==> src/rtl/pipeline_ctrl.sv <==
// Pipeline stall/flush controller for a 5-stage pipeline sharing one clock
// with independent instruction and data memories that respond with variable
// latency. The pipeline advances only when both memories have answered for
// the current cycle; a response that arrives early is remembered in the FSM
// so the other side can finish without re-requesting.
//
// Ports:
//   clk          single clock, rising-edge state updates
//   rst          asynchronous active-high reset
//   imem_resp    instruction memory response valid this cycle
//   dmem_access  EX/MEM instruction is a load or store
//   dmem_resp    data memory response valid this cycle
//   load_use     ID instruction depends on a load in EX
//   redirect     taken branch/jump resolved in EX
//   imem_read    instruction fetch request
//   dmem_enable  MEM-stage read/write strobe gate
//   load_*       load enables for PC and the four stage registers
//   flush_*      replace loaded stage-register contents with a bubble
//   stall_count  saturating count of cycles the pipeline did not advance
module pipeline_ctrl (
  input  logic        clk,
  input  logic        rst,
  input  logic        imem_resp,
  input  logic        dmem_access,
  input  logic        dmem_resp,
  input  logic        load_use,
  input  logic        redirect,
  output logic        imem_read,
  output logic        dmem_enable,
  output logic        load_pc,
  output logic        load_if_id,
  output logic        load_id_ex,
  output logic        load_ex_mem,
  output logic        load_mem_wb,
  output logic        flush_if_id,
  output logic        flush_id_ex,
  output logic [31:0] stall_count
);

  localparam int unsigned CNT_W = 32;

  typedef enum logic [1:0] {
    BOTH_PEND = 2'd0,
    I_DONE    = 2'd1,
    D_DONE    = 2'd2
  } state_t;

  state_t             state;
  logic [CNT_W-1:0]   stall_q;
  logic               i_ok;
  logic               d_ok;
  logic               advance;

  // A side is satisfied by a response now or one captured earlier.
  assign i_ok    = imem_resp || (state == I_DONE);
  assign d_ok    = !dmem_access || dmem_resp || (state == D_DONE);
  assign advance = i_ok && d_ok;

  assign stall_count = stall_q;

  // Response-capture FSM; only BOTH_PEND can capture, so a repeated
  // response from the already-captured side is ignored.
  always_ff @(posedge clk or posedge rst) begin
    if (rst) begin
      state <= BOTH_PEND;
    end else if (advance) begin
      state <= BOTH_PEND;
    end else if (state == BOTH_PEND) begin
      if (imem_resp) begin
        state <= I_DONE;
      end else if (dmem_resp) begin
        state <= D_DONE;
      end
    end
  end

  // Stall cycle counter, saturating at all-ones.
  always_ff @(posedge clk or posedge rst) begin
    if (rst) begin
      stall_q <= '0;
    end else if (!advance && (stall_q != {CNT_W{1'b1}})) begin
      stall_q <= stall_q + CNT_W'(1);
    end
  end

  // Request, load and flush decode; everything is quiet while in reset.
  always_comb begin
    imem_read   = 1'b0;
    dmem_enable = 1'b0;
    load_pc     = 1'b0;
    load_if_id  = 1'b0;
    load_id_ex  = 1'b0;
    load_ex_mem = 1'b0;
    load_mem_wb = 1'b0;
    flush_if_id = 1'b0;
    flush_id_ex = 1'b0;
    if (!rst) begin
      imem_read   = (state != I_DONE);
      dmem_enable = dmem_access && (state != D_DONE);
      if (advance) begin
        load_id_ex  = 1'b1;
        load_ex_mem = 1'b1;
        load_mem_wb = 1'b1;
        if (redirect) begin
          // Wrong-path instructions in IF/ID and ID/EX are squashed.
          load_pc     = 1'b1;
          load_if_id  = 1'b1;
          flush_if_id = 1'b1;
          flush_id_ex = 1'b1;
        end else if (load_use) begin
          // Hold PC and IF/ID, insert a bubble behind the load.
          flush_id_ex = 1'b1;
        end else begin
          load_pc    = 1'b1;
          load_if_id = 1'b1;
        end
      end
    end
  end

endmodule

==> config.mk <==
export PLATFORM = ihp-sg13g2
export DESIGN_NAME = pipeline_ctrl
export DESIGN_NICKNAME = d
export VERILOG_FILES = /design/src/rtl/pipeline_ctrl.sv
export SDC_FILE = /design/constraint.sdc
export NUM_CORES = 1
export LEC_CHECK = 0
export BUFFER_PORTS_ARGS = -buffer_cell sg13g2_buf_2
export CORE_UTILIZATION = 55
export CTS_BUF_LIST = sg13g2_buf_2
export CTS_CLUSTER_DIAMETER = 40
export DETAILED_ROUTE_END_ITERATION = 8
export GPL_TIMING_DRIVEN = 1
export PLACE_DENSITY = 0.85
export SLEW_MARGIN = 20
export SYNTH_ARGS = -nofsm -noshare
export SYNTH_HDL_FRONTEND = slang
export SYNTH_SLANG_ARGS = --single-unit
==> constraint.sdc <==
create_clock -name clk -period 1.92 [get_ports clk]
set_input_delay 0.288 -clock clk [delete_from_list [all_inputs] [get_ports clk]]
set_output_delay 0.288 -clock clk [all_outputs]
set_load 0.005 [all_outputs]
# == After elaboration in Yosys (flattened, before gate mapping) ==
# Index checks and enable logic that the tools add are counted.
# op_classes
n_mul,0
eq_ne,5
bitwise,0
shift,0
addsub,1
n_div,0
reduce_logical,12
magnitude_cmp,0
mux,19
# ops
op,n
"adder 32 x 1 -> 32 bit, second input constant",1
"!= test 32 bit, second input constant",1
two-way mux 1 bit,15
two-way mux 2 bit,4
logical AND 1 bit,3
logical OR 1 bit,3
nonzero test 3 bit,1
"equality test 2 x 1 -> 1 bit, second input constant",1
"equality test 2 bit, second input constant",1
zero test 1 bit,2
zero test 2 bit,1
"!= test 2 x 1 -> 1 bit, second input constant",1
"!= test 2 bit, second input constant",1
AND reduction 2 bit,1
nonzero test 2 bit,1
# totals
mem_count,0
output_inout_bits,41
input_bits,7
rom_bits,0
mem_bits_rw,0
latchBits,0
elab_cells,39
regBits,34

# == Longest topological paths before layout ==
# Gate-level depths: netlist of run 1.
# logic_depth
word_depth,6
ltp_mapped,7
ltp_nobuf,5

# == Least setup slack after synthesis of run 1 ==
# Ideal clock, no wire load.
# synth_timing
kind,flip-flop to flip-flop
from,"reg stall_q[24], in the netlist stall_count[24]"
to,"reg stall_q[0], in the netlist stall_count[0]"
path_buffers,1
setup_time_ns,0.127
period_less_slack_ns,1.400
path_stages_with_launch,7
required_ns,1.793
t_arrival_ns,1.273
slack_ns,0.520
cell_sequence,dfrbpq_1 -> nand4_1 -> or4_1 -> buf_4 -> nor4_2 -> nand3_1 -> a21oi_1
# synth_via
elab_chain_len,2
# synth_lines
element,line_no,text
start: declaration,49,logic [CNT_W-1:0] stall_q;
start signal: assignment,82,stall_q <= stall_q + CNT_W'(1);
!= test 32 bit,81,end else if (!advance && (stall_q != {CNT_W{1'b1}})) begin
logical AND 1 bit,81,
# Every way passes these cells.
# A chain may end at the register's enable or synchronous reset.

# == Worst setup path after layout of run 1 ==
# layout_timing
from,"reg stall_q[24], in the netlist stall_count[24]"
to,"reg stall_q[12], in the netlist stall_count[12]"
# The elaborated chain is that of the path after synthesis.

==> results.md, run 1 <==
- Synth Net Count: 189
- Synth area leaders: dfrbpq_1 53%, xnor2_1 5.9%, nand3_1 4.6%, a21oi_1 4.3%, nand4_1 4.1%
- Io pins: 48
- Well Taps: 0
- Worst EP arrival: 1.70 ns
- Post-synthesis mux area share: 0.0172
- Commonest cells in the netlist: 34 x dfrbpq_1, 16 x nand3_1, 15 x a21oi_1
- Final setup TNS: 0 ns
- GP Congestion: 0.487
- Top-count cell post-synth: dfrbpq_1
- Max IR drop VDD: 5.16 mV
- Die width: 111 µm
- Worst slew pin tran: 0.355 ns
- Crit path capture type: flop
- Clk sinks: 34
- Height of the die: 111 µm
- Fmax: 631 MHz
- Clock skew: 0.00672 ns
- # resized after CTS: 0
- Clock Latency Late Sink: 0.24 ns
- 1st-pass router iterations: 4
- Die area: 12300 µm²
- Largest net degree at the start of global routing: 9
- Count of final hold-check violations: 0
- WP data required: 2.04 ns
- Top cell type's share of synthesized area: 0.525
- Worst Hold Class: primary input to flop
- Post-Route WL: 5.82 mm
- Critical setup path kind: flop to flop
- CP Max Fanout: 6
- Slew Limit Headroom: 0.858
- Seq. cell area: 1670 µm²
- Post-Syn Area: 3170 µm²
- Xor-xnor portion of the synthesized cell area: 0.0870
- Max-fanout violation count: 0
- Pwr Density: 431 nW/µm²
- Via count: 1437
- Fill count: 247
- Number of global-route vias before repair: 1384
- Diode count: 0
- Core Footprint: 5410 µm²
- Period utilization: 0.825
- Area of the multi-input gates: 1380 µm²
- Clock Root Buffer: buf_2
- Total power draw: 0.00159 W
- Top_reg_cell synth: dfrbpq_1
- NumNets Final: 245
- Number of setup buffers added after CTS: 0
- Final Setup Violations: 0
- Via density: 5.94
- Yosys reg bits: 34
- Proportion of synthesized chip area in sequential cells: 0.525
- Total gr overflow: 0
- Initial antenna violation count: 0
- DRT iter0 DRCs: 85
- Yosys warns: 1
- Main combinational cell family by area after synthesis: simple AND/OR/NAND/NOR gates
- IO buf count: 47
- Area delta synth->final: 16.2%
- Final Max Tran Viols: 0
- Htree depth: 3
- Syn Area/Cell: 17.4 µm²
- Initial Utilization: 0.586
- Maxcap violations: 0
- Cell at the slowest stage of the critical path: or4_1
- First-pass GRT wire length: 9.02 mm
- CP startpoint kind: flop
- Compound-Gate Fraction of Synth Area: 0.0595
- GRT Overall Usage: 0.0679
- # DRC: 0
- RSZ-0062 raised after global routing: false
- Clock Path Buffers: 2
- Syn Inst Count: 182
- Dpl hpwl: 4.62 mm
- Status: complete, no violations
- CTS tree: built
- LEAKAGE: 131 nW
- Fraction of layout cells with a size suffix above 1: 0.248
- CTS Buf Count: 9
- Post-synth cell types: 28
- Yosys top cell by area: dfrbpq_1
- Fin crit period: 1.58 ns
- Final ANT Viol Nets: 0
- Critical-path cell list: nand4_1 > or4_1 > nor4_2 > buf_1 > nor3_1 > xor2_1
- Slowest stage delay, CP: 0.33 ns
- Simple-Gate Fraction of Synth Area: 0.272
- Routed len/inst: 24.0 µm
- CTS Hold Bufs: 0
- Row count: 19
- Clk slew on worst S/H paths: 0.06 ns
cells in the final DEF (no fill, tap or decap), drive strengths merged, types with 8 or more instances in the layout:
cell type	Yosys	layout
dfrbpq	34	34
buf	9	63
xnor2	13	13
a21oi	15	15
inv	9	15
nor3	9	9
nand4	12	12
nand2	12	12
nor2	8	8
nand3	16	16
power breakdown:
part	switching, W	internal [W]
logic	0.000104	0.0000997
clock network	0.000160	0.000101
registers	0.0000691	0.00106
total	0.000333	0.00126
worst max-delay path, delay by kind of cell, from the launching register on:
family	cells	cell delay (ns)
xor gates and xnor gates	1	0.11
buffers and inverters	1	0.20
DFF	1	0.23
and+or+nand+nor	4	0.92
routing by layer:
| layer | global-route usage | wire length, µm | share of wire |
|---|---|---|---|
| Metal5 | 0 | 0 | 0 |
| Metal2 | 0.192 | 3400 | 0.58 |
| Metal4 | 0 | 87 | 0.015 |
| Metal3 | 0.0930 | 2330 | 0.40 |
path summary, 6_finish.rpt:
check	slack, ns	end	start	depth (start not counted)
max	0.34	stall_count[12]$_DFFE_PP0P_	stall_count[24]$_DFFE_PP0P_	6
min	0.22	state[1]$_DFFE_PP0P_	dmem_resp	3
max reg2reg	0.34	stall_count[12]$_DFFE_PP0P_	stall_count[24]$_DFFE_PP0P_	6
min reg2reg	0.30	stall_count[19]$_DFFE_PP0P_	stall_count[19]$_DFFE_PP0P_	1
max in group asynchronous	1.10	stall_count[5]$_DFFE_PP0P_	rst	4
min in group asynchronous	0.50	state[0]$_DFFE_PP0P_	rst	3
kinds of logic (layout without fill, tap and decap cells):
kind of cell / after synthesis / after routing
and+or+nand+nor: 88 / 88
DFF: 34 / 34
AOI/OAI and AO/OA: 20 / 20
xor gates and xnor gates: 19 / 19
buffers and inverters: 18 / 78
muxes: 3 / 3
registers in the layout, indices dropped and copies added, names as in the netlist:
| name | cells |
|---|---|
| stall_count | 32 |
| state | 2 |
per-stage QoR:
stage / area, µm² / instances / setup slack (ns) / hold slack (ns) / util
after detailed placement: 3570 / 227 / 0.362 / 0.286 / 0.660
after global routing: 3690 / 242 / 0.210 / 0.188 / 0.681
after CTS: 3690 / 242 / 0.345 / 0.209 / 0.681
after global placement: 3570 / 227 / 0.378 / 0.282 / 0.660
after floorplan: 3170 / 182 / 0.520 / 0.274 / -
final: 3690 / 242 / 0.336 / 0.221 / 0.681
area by class of cell:
class | instances | area share
repair buffers | 54 | 0.129
multi-input cells | 130 | 0.375
clock buffers | 9 | 0.0221
flip-flops and latches | 34 | 0.452
inverters | 9 | 0.0133
clock inverters | 6 | 0.00886
(Power assumes the default switching activity.)
==> run 2, diff against run 1 <==
==> constraint.sdc (replaced) <==
create_clock -name clk -period 1.5 [get_ports clk]
set_input_delay 0.225 -clock clk [delete_from_list [all_inputs] [get_ports clk]]
set_output_delay 0.225 -clock clk [all_outputs]
set_load 0.005 [all_outputs]
==> results.md, run 2 (synthesized netlist as in run 1, its figures left out) <==
- Status: complete, no violations (unchanged)
- Hold depth: 3 (unchanged)
- Maxcap violations: 0 (unchanged)
- First-pass GRT wire length: 9.79 mm (was 9.02 mm)
- Critical-path cell list: nand4_1 > or4_1 > nor4_2 > buf_1 > nor3_1 > xor2_1 (unchanged)
- Fin crit period: 1.41 ns (was 1.58 ns)
- Clock Path Buffers: 2 (unchanged)
- Via density: 6.02 (was 5.94)
- CTS Buf Count: 9 (unchanged)
- R2R Setup Slk: 0.09 ns (was 0.34 ns)
- Total power draw: 0.00205 W (was 0.00159 W)
- Initial Utilization: 0.586 (unchanged)
- Well Taps: 0 (unchanged)
- CTS tree: built (unchanged)
- Clock Latency Late Sink: 0.25 ns (was 0.24 ns)
- Area delta synth->final: 19.2% (was 16.2%)
- Row count: 19 (unchanged)
- RSZ-0062 raised after global routing: true (was false)
- Seq. cell area: 1670 µm² (about the same)
- Most frequent cells in the layout: 58 x buf_2, 32 x dfrbpq_1, 16 x nand3_1, 15 x inv_1, 15 x a21oi_1 (was 56 x buf_2, 34 x dfrbpq_1, 16 x nand3_1, 15 x inv_1, 15 x a21oi_1)
- CTS Hold Bufs: 0 (unchanged)
- Worst Hold Class: primary input to flop (unchanged)
- CP startpoint kind: flop (unchanged)
- Period utilization: 0.938 (was 0.825)
- Reg2Reg Capture Point: stall_count[11]$_DFFE_PP0P_ (was stall_count[12]$_DFFE_PP0P_)
- NumNets Final: 255 (was 245)
- LEAKAGE: 119 nW (was 131 nW)
- Final Setup Violations: 0 (unchanged)
- Io pins: 48 (unchanged)
- Diode count: 0 (unchanged)
- CP Max Fanout: 6 (unchanged)
- Core Footprint: 5410 µm² (unchanged)
- Post-route cell area: 3780 µm² (was 3690 µm²)
- Post-Route WL: 6.01 mm (was 5.82 mm)
- 1st-pass router iterations: 4 (unchanged)
- CP delay by family, top: simple AND/OR/NAND/NOR gates (unchanged)
- Max IR drop VDD: 4.86 mV (was 5.16 mV)
- Reg-to-Reg Start: stall_count[24]$_DFFE_PP0P_ (unchanged)
- Slew Limit Headroom: 0.859 (was 0.858)
- GP Congestion: 0.490 (was 0.487)
- Clock Root Buffer: buf_2 (unchanged)
- WP data required: 1.63 ns (was 2.04 ns)
- Fraction of layout cells with a size suffix above 1: 0.266 (was 0.248)
- Max-fanout violation count: 0 (unchanged)
- Height of the die: 111 µm (unchanged)
- Final ANT Viol Nets: 0 (unchanged)
- Worst slew pin tran: 0.352 ns (was 0.355 ns)
- Hold WS: 0.161 ns (was 0.221 ns)
- Final setup TNS: 0 ns (unchanged)
- Cell at the slowest stage of the critical path: or4_1 (unchanged)
- Total gr overflow: 0 (unchanged)
- Routed len/inst: 23.9 µm (was 24.0 µm)
- Max reg flops: 32 (unchanged)
- DP Area: 3640 µm² (was 3570 µm²)
- Worst reg-to-reg path cell count: 6 (unchanged)
- Clk sinks: 34 (unchanged)
- Final Max Tran Viols: 0 (unchanged)
- DRT iter0 DRCs: 93 (was 85)
- Pwr Density: 542 nW/µm² (was 431 nW/µm²)
- Hold Crit Endpoint: state[1]$_DFFE_PP0P_ (unchanged)
- Crit path capture type: flop (unchanged)
- Fill count: 269 (was 247)
- Dpl hpwl: 4.69 mm (was 4.62 mm)
- CP bufs+invs: 1 (unchanged)
- Fmax: 710 MHz (was 631 MHz)
- Post-layout util: 0.698 (was 0.681)
- Slowest stage delay, CP: 0.26 ns (was 0.33 ns)
- Critical setup path kind: flop to flop (unchanged)
- IO buf count: 47 (unchanged)
- GRT Overall Usage: 0.0720 (was 0.0679)
- Area of the multi-input gates: 1390 µm² (was 1380 µm²)
- Commonest non-fill, non-tap cell in the layout: buf_2 (unchanged)
- Htree depth: 3 (unchanged)
- Clk slew on worst S/H paths: 0.06 ns (about the same)
- Number of global-route vias before repair: 1510 (was 1384)
- Die area: 12300 µm² (unchanged)
- Largest net degree at the start of global routing: 9 (unchanged)
- Die width: 111 µm (unchanged)
- Worst EP arrival: 1.54 ns (was 1.70 ns)
- Hold Startpoint: dmem_resp (unchanged)
- Via count: 1516 (was 1437)
- Clock skew: 0.0138 ns (was 0.00672 ns)
- # DRC: 0 (unchanged)
- Initial antenna violation count: 0 (unchanged)
- Count of final hold-check violations: 0 (unchanged)
-- run 2: changes by cell type in the layout (fill, tap and decap cells not counted), sizes merged --
cell / delta
buf: +10
-- run 2: timing repair --
action | 4_1_cts | 5_1_grt
setup endpoints to repair | 1 | 20
pin swaps | 0 | 2
resized for setup | 1 | 3
setup buffers | 0 | 1
-- run 2: layout make-up --
cell class	instances	share of cell area
inverter	9	0.0130
multi-input combinational	130	0.367
clock buffer	9	0.0216
timing repair buffer	64	0.148
clock inverter	6	0.00864
sequential	34	0.442
-- run 2: report_power, final --
group | switching (W) | total, W | internal (W)
registers | 0.0000888 | 0.00144 | 0.00135
logic | 0.000132 | 0.000263 | 0.000131
clock network | 0.000216 | 0.000346 | 0.000130
-- run 2: worst max path at each step --
stage,endpoint,from,cells past startpoint
2_1_floorplan,stall_count[0]$_DFFE_PP0P_,stall_count[24]$_DFFE_PP0P_,6
3_3_place_gp,stall_count[1]$_DFFE_PP0P_,stall_count[24]$_DFFE_PP0P_,5
3_5_place_dp,stall_count[1]$_DFFE_PP0P_,stall_count[24]$_DFFE_PP0P_,5
4_1_cts,flush_if_id,state[1]$_DFFE_PP0P_,7
5_1_grt,flush_if_id,state[0]$_DFFE_PP0P_,7
6_report,stall_count[11]$_DFFE_PP0P_,stall_count[24]$_DFFE_PP0P_,6
-- run 2: tightest hold or removal path, cell delays in order --
cell and delay (ns):
buf_2 0.06, nand3_1 0.04, nand2_1 0.04
-- run 2: through the flow --
step | setup WS (ns) | std cells
2_1_floorplan | 0.100 | 182
3_3_place_gp | 0.131 | 236
3_5_place_dp | 0.0633 | 236
4_1_cts | 0.0299 | 251
5_1_grt | -0.0250 | 252
6_report | 0.0925 | 252
-- run 2: routing by layer --
layer	track usage	share of wire	wire, µm	vias to the layer above
Metal1	-	-	-	803
Metal4	0.000785	0.026	154	0
Metal2	0.197	0.55	3330	680
Metal3	0.103	0.42	2530	33
Metal5	0	0	0	-
==> run 3, diff against run 2 <==
--- a/config.mk
+++ b/config.mk
@@ -6,6 +6,7 @@
 export NUM_CORES = 1
 export LEC_CHECK = 0
 export BUFFER_PORTS_ARGS = -buffer_cell sg13g2_buf_2
+export CORE_MARGIN = 20
 export CORE_UTILIZATION = 55
 export CTS_BUF_LIST = sg13g2_buf_2
 export CTS_CLUSTER_DIAMETER = 40
==> results.md, run 3 (synthesized netlist as in run 1, its figures left out) <==
- Clk slew on worst S/H paths: 0.05 ns (was 0.06 ns)
- Critical setup path kind: flop to primary output (was flop to flop)
- Cell at the slowest stage of the critical path: dfrbpq_1 (was or4_1)
- # DRC: 0 (unchanged)
- Worst setup margin: 0.100 ns (was 0.0925 ns)
- Clock Path Buffers: 2 (unchanged)
- Post-layout util: 0.709 (was 0.698)
- CP delay by family, top: simple AND/OR/NAND/NOR gates (unchanged)
- Final Setup Violations: 0 (unchanged)
- Max IR drop VDD: 5.23 mV (was 4.86 mV)
- Area delta synth->final: 21.1% (was 19.2%)
- Initial Utilization: 0.586 (unchanged)
- Placed insts: 241 (was 236)
- Worst reg-to-reg path cell count: 6 (unchanged)
- Worst Hold Class: primary input to flop (unchanged)
- Highest routed layer: Metal4 (unchanged)
- 1st-pass router iterations: 4 (unchanged)
- Most frequent cells in the layout: 57 x buf_2, 33 x dfrbpq_1, 22 x buf_1, 16 x nand3_1 (was 58 x buf_2, 32 x dfrbpq_1, 16 x nand3_1, 15 x inv_1, 15 x a21oi_1)
- GRT Overall Usage: 0.0635 (was 0.0720)
- Period utilization: 0.933 (was 0.938)
- Critical-path cell list: nand3b_1 > and2_2 > nor2_2 > and2_1 > buf_2 (was nand4_1 > or4_1 > nor4_2 > buf_1 > nor3_1 > xor2_1)
- CP Depth: 5 (was 6)
- Core Footprint: 5410 µm² (unchanged)
- Worst EP arrival: 1.17 ns (was 1.54 ns)
- CTS Buf Count: 9 (unchanged)
- Post-place setup slack: 0.149 ns (was 0.0633 ns)
- Final ANT Viol Nets: 0 (unchanged)
- Final Max Tran Viols: 0 (unchanged)
- CP bufs+invs: 1 (unchanged)
- CTS tree: built (unchanged)
- Fmax: 715 MHz (was 710 MHz)
- Fill count: 285 (was 269)
- Area of the multi-input gates: 1390 µm² (about the same)
- Fraction of layout cells with a size suffix above 1: 0.255 (was 0.266)
- Via density: 5.72 (was 6.02)
- Slew Limit Headroom: 0.869 (was 0.859)
- Clock Latency Late Sink: 0.24 ns (was 0.25 ns)
- Die area: 13400 µm² (was 12300 µm²)
- LEAKAGE: 114 nW (was 119 nW)
- Initial antenna violation count: 0 (unchanged)
- Final setup TNS: 0 ns (unchanged)
- Max reg flops: 32 (unchanged)
- Clk sinks: 34 (unchanged)
- GP Congestion: 0.519 (was 0.490)
- Max-fanout violation count: 0 (unchanged)
- DR WL Metal3: 2.43 mm (was 2.53 mm)
- Number of global-route vias before repair: 1466 (was 1510)
- Clock skew: 0.0128 ns (was 0.0138 ns)
- IO buf count: 47 (unchanged)
- Row count: 19 (unchanged)
- Die width: 116 µm (was 111 µm)
- Clock Root Buffer: buf_2 (unchanged)
- Via count: 1482 (was 1516)
- Height of the die: 116 µm (was 111 µm)
- Total power draw: 0.00205 W (about the same)
- CP startpoint kind: flop (unchanged)
- Largest net degree at the start of global routing: 9 (unchanged)
- CP Max Fanout: 6 (unchanged)
- Post-Route WL: 5.94 mm (was 6.01 mm)
- Wl on Metal2: 3.35 mm (was 3.33 mm)
- Total gr overflow: 0 (unchanged)
- Fin cells: 259 (was 252)
- Io pins: 48 (unchanged)
- Fin crit period: 1.40 ns (was 1.41 ns)
- Maxcap violations: 0 (unchanged)
- Crit path capture type: primary output (was flop)
- DRT iter0 DRCs: 92 (was 93)
- Worst slew pin tran: 0.330 ns (was 0.352 ns)
- First-pass GRT wire length: 9.37 mm (was 9.79 mm)
- Count of final hold-check violations: 0 (unchanged)
- Metal4 routed WL: 155 µm (was 154 µm)
- Status: complete, no violations (unchanged)
- Well Taps: 0 (unchanged)
- Seq. cell area: 1670 µm² (about the same)
- WP data required: 1.27 ns (was 1.63 ns)
- Routed len/inst: 22.9 µm (was 23.9 µm)
- NumNets Final: 262 (was 255)
- Hold depth: 3 (unchanged)
- Diode count: 0 (unchanged)
- Htree depth: 3 (unchanged)
- Commonest non-fill, non-tap cell in the layout: buf_2 (unchanged)
- Dpl hpwl: 4.63 mm (was 4.69 mm)
- Pwr Density: 533 nW/µm² (was 542 nW/µm²)
- CTS Hold Bufs: 0 (unchanged)
- Slowest stage delay, CP: 0.25 ns (was 0.26 ns)
run 3: area by class of cell:
class	count	share of cell area
inverter	9	0.0128
multi-input combinational	130	0.362
clock buffer	9	0.0213
sequential	34	0.434
clock inverter	6	0.00851
timing repair buffer	71	0.161
run 3: report_power, final:
part | internal, W | total, W | switching, W
Combinational | 0.000136 | 0.000272 | 0.000135
Clock | 0.000130 | 0.000334 | 0.000205
Sequential | 0.00135 | 0.00144 | 0.0000896
run 3: per-stage QoR:
stage | cell area, µm² | hold slack [ns]
2_1_floorplan | 3170 | 0.274
3_3_place_gp | 3690 | 0.280
3_5_place_dp | 3690 | 0.284
4_1_cts | 3810 | 0.144
5_1_grt | 3840 | 0.133
6_report | 3840 | 0.165
run 3: repair_timing:
action	4_1_cts	5_1_grt
gates resized for setup	2	3
endpoints found under the hold margin	0	0
endpoints found under the setup margin	1	4
pin swaps	0	1
setup buffers	0	3
run 3: path summary, 6_finish.rpt:
check                                                   end                   startpoint  slack [ns]
worst max-delay path                            flush_if_id         state[1]$_DFFE_PP0P_        0.10
worst min-delay path                   state[1]$_DFFE_PP0P_                    dmem_resp        0.17
worst max register to register  stall_count[14]$_DFFE_PP0P_  stall_count[25]$_DFFE_PP0P_        0.14
worst min register to register  stall_count[12]$_DFFE_PP0P_  stall_count[12]$_DFFE_PP0P_        0.30
max in group asynchronous       stall_count[25]$_DFFE_PP0P_                          rst        0.77
min in group asynchronous       stall_count[15]$_DFFE_PP0P_                          rst        0.30
run 3: per-layer routing:
layer,vias to the layer above,track usage
Metal1,815,-
Metal2,632,0.170
Metal3,35,0.0941
Metal4,0,0
Metal5,-,0
run 3: worst register-to-register path, stage by stage, from the launching register on:
cell      delay (ns)
dfrbpq_1        0.19
nand4_1         0.19
or4_1           0.27
nor4_2          0.20
buf_1           0.21
nor4_1          0.10
xor2_1          0.10
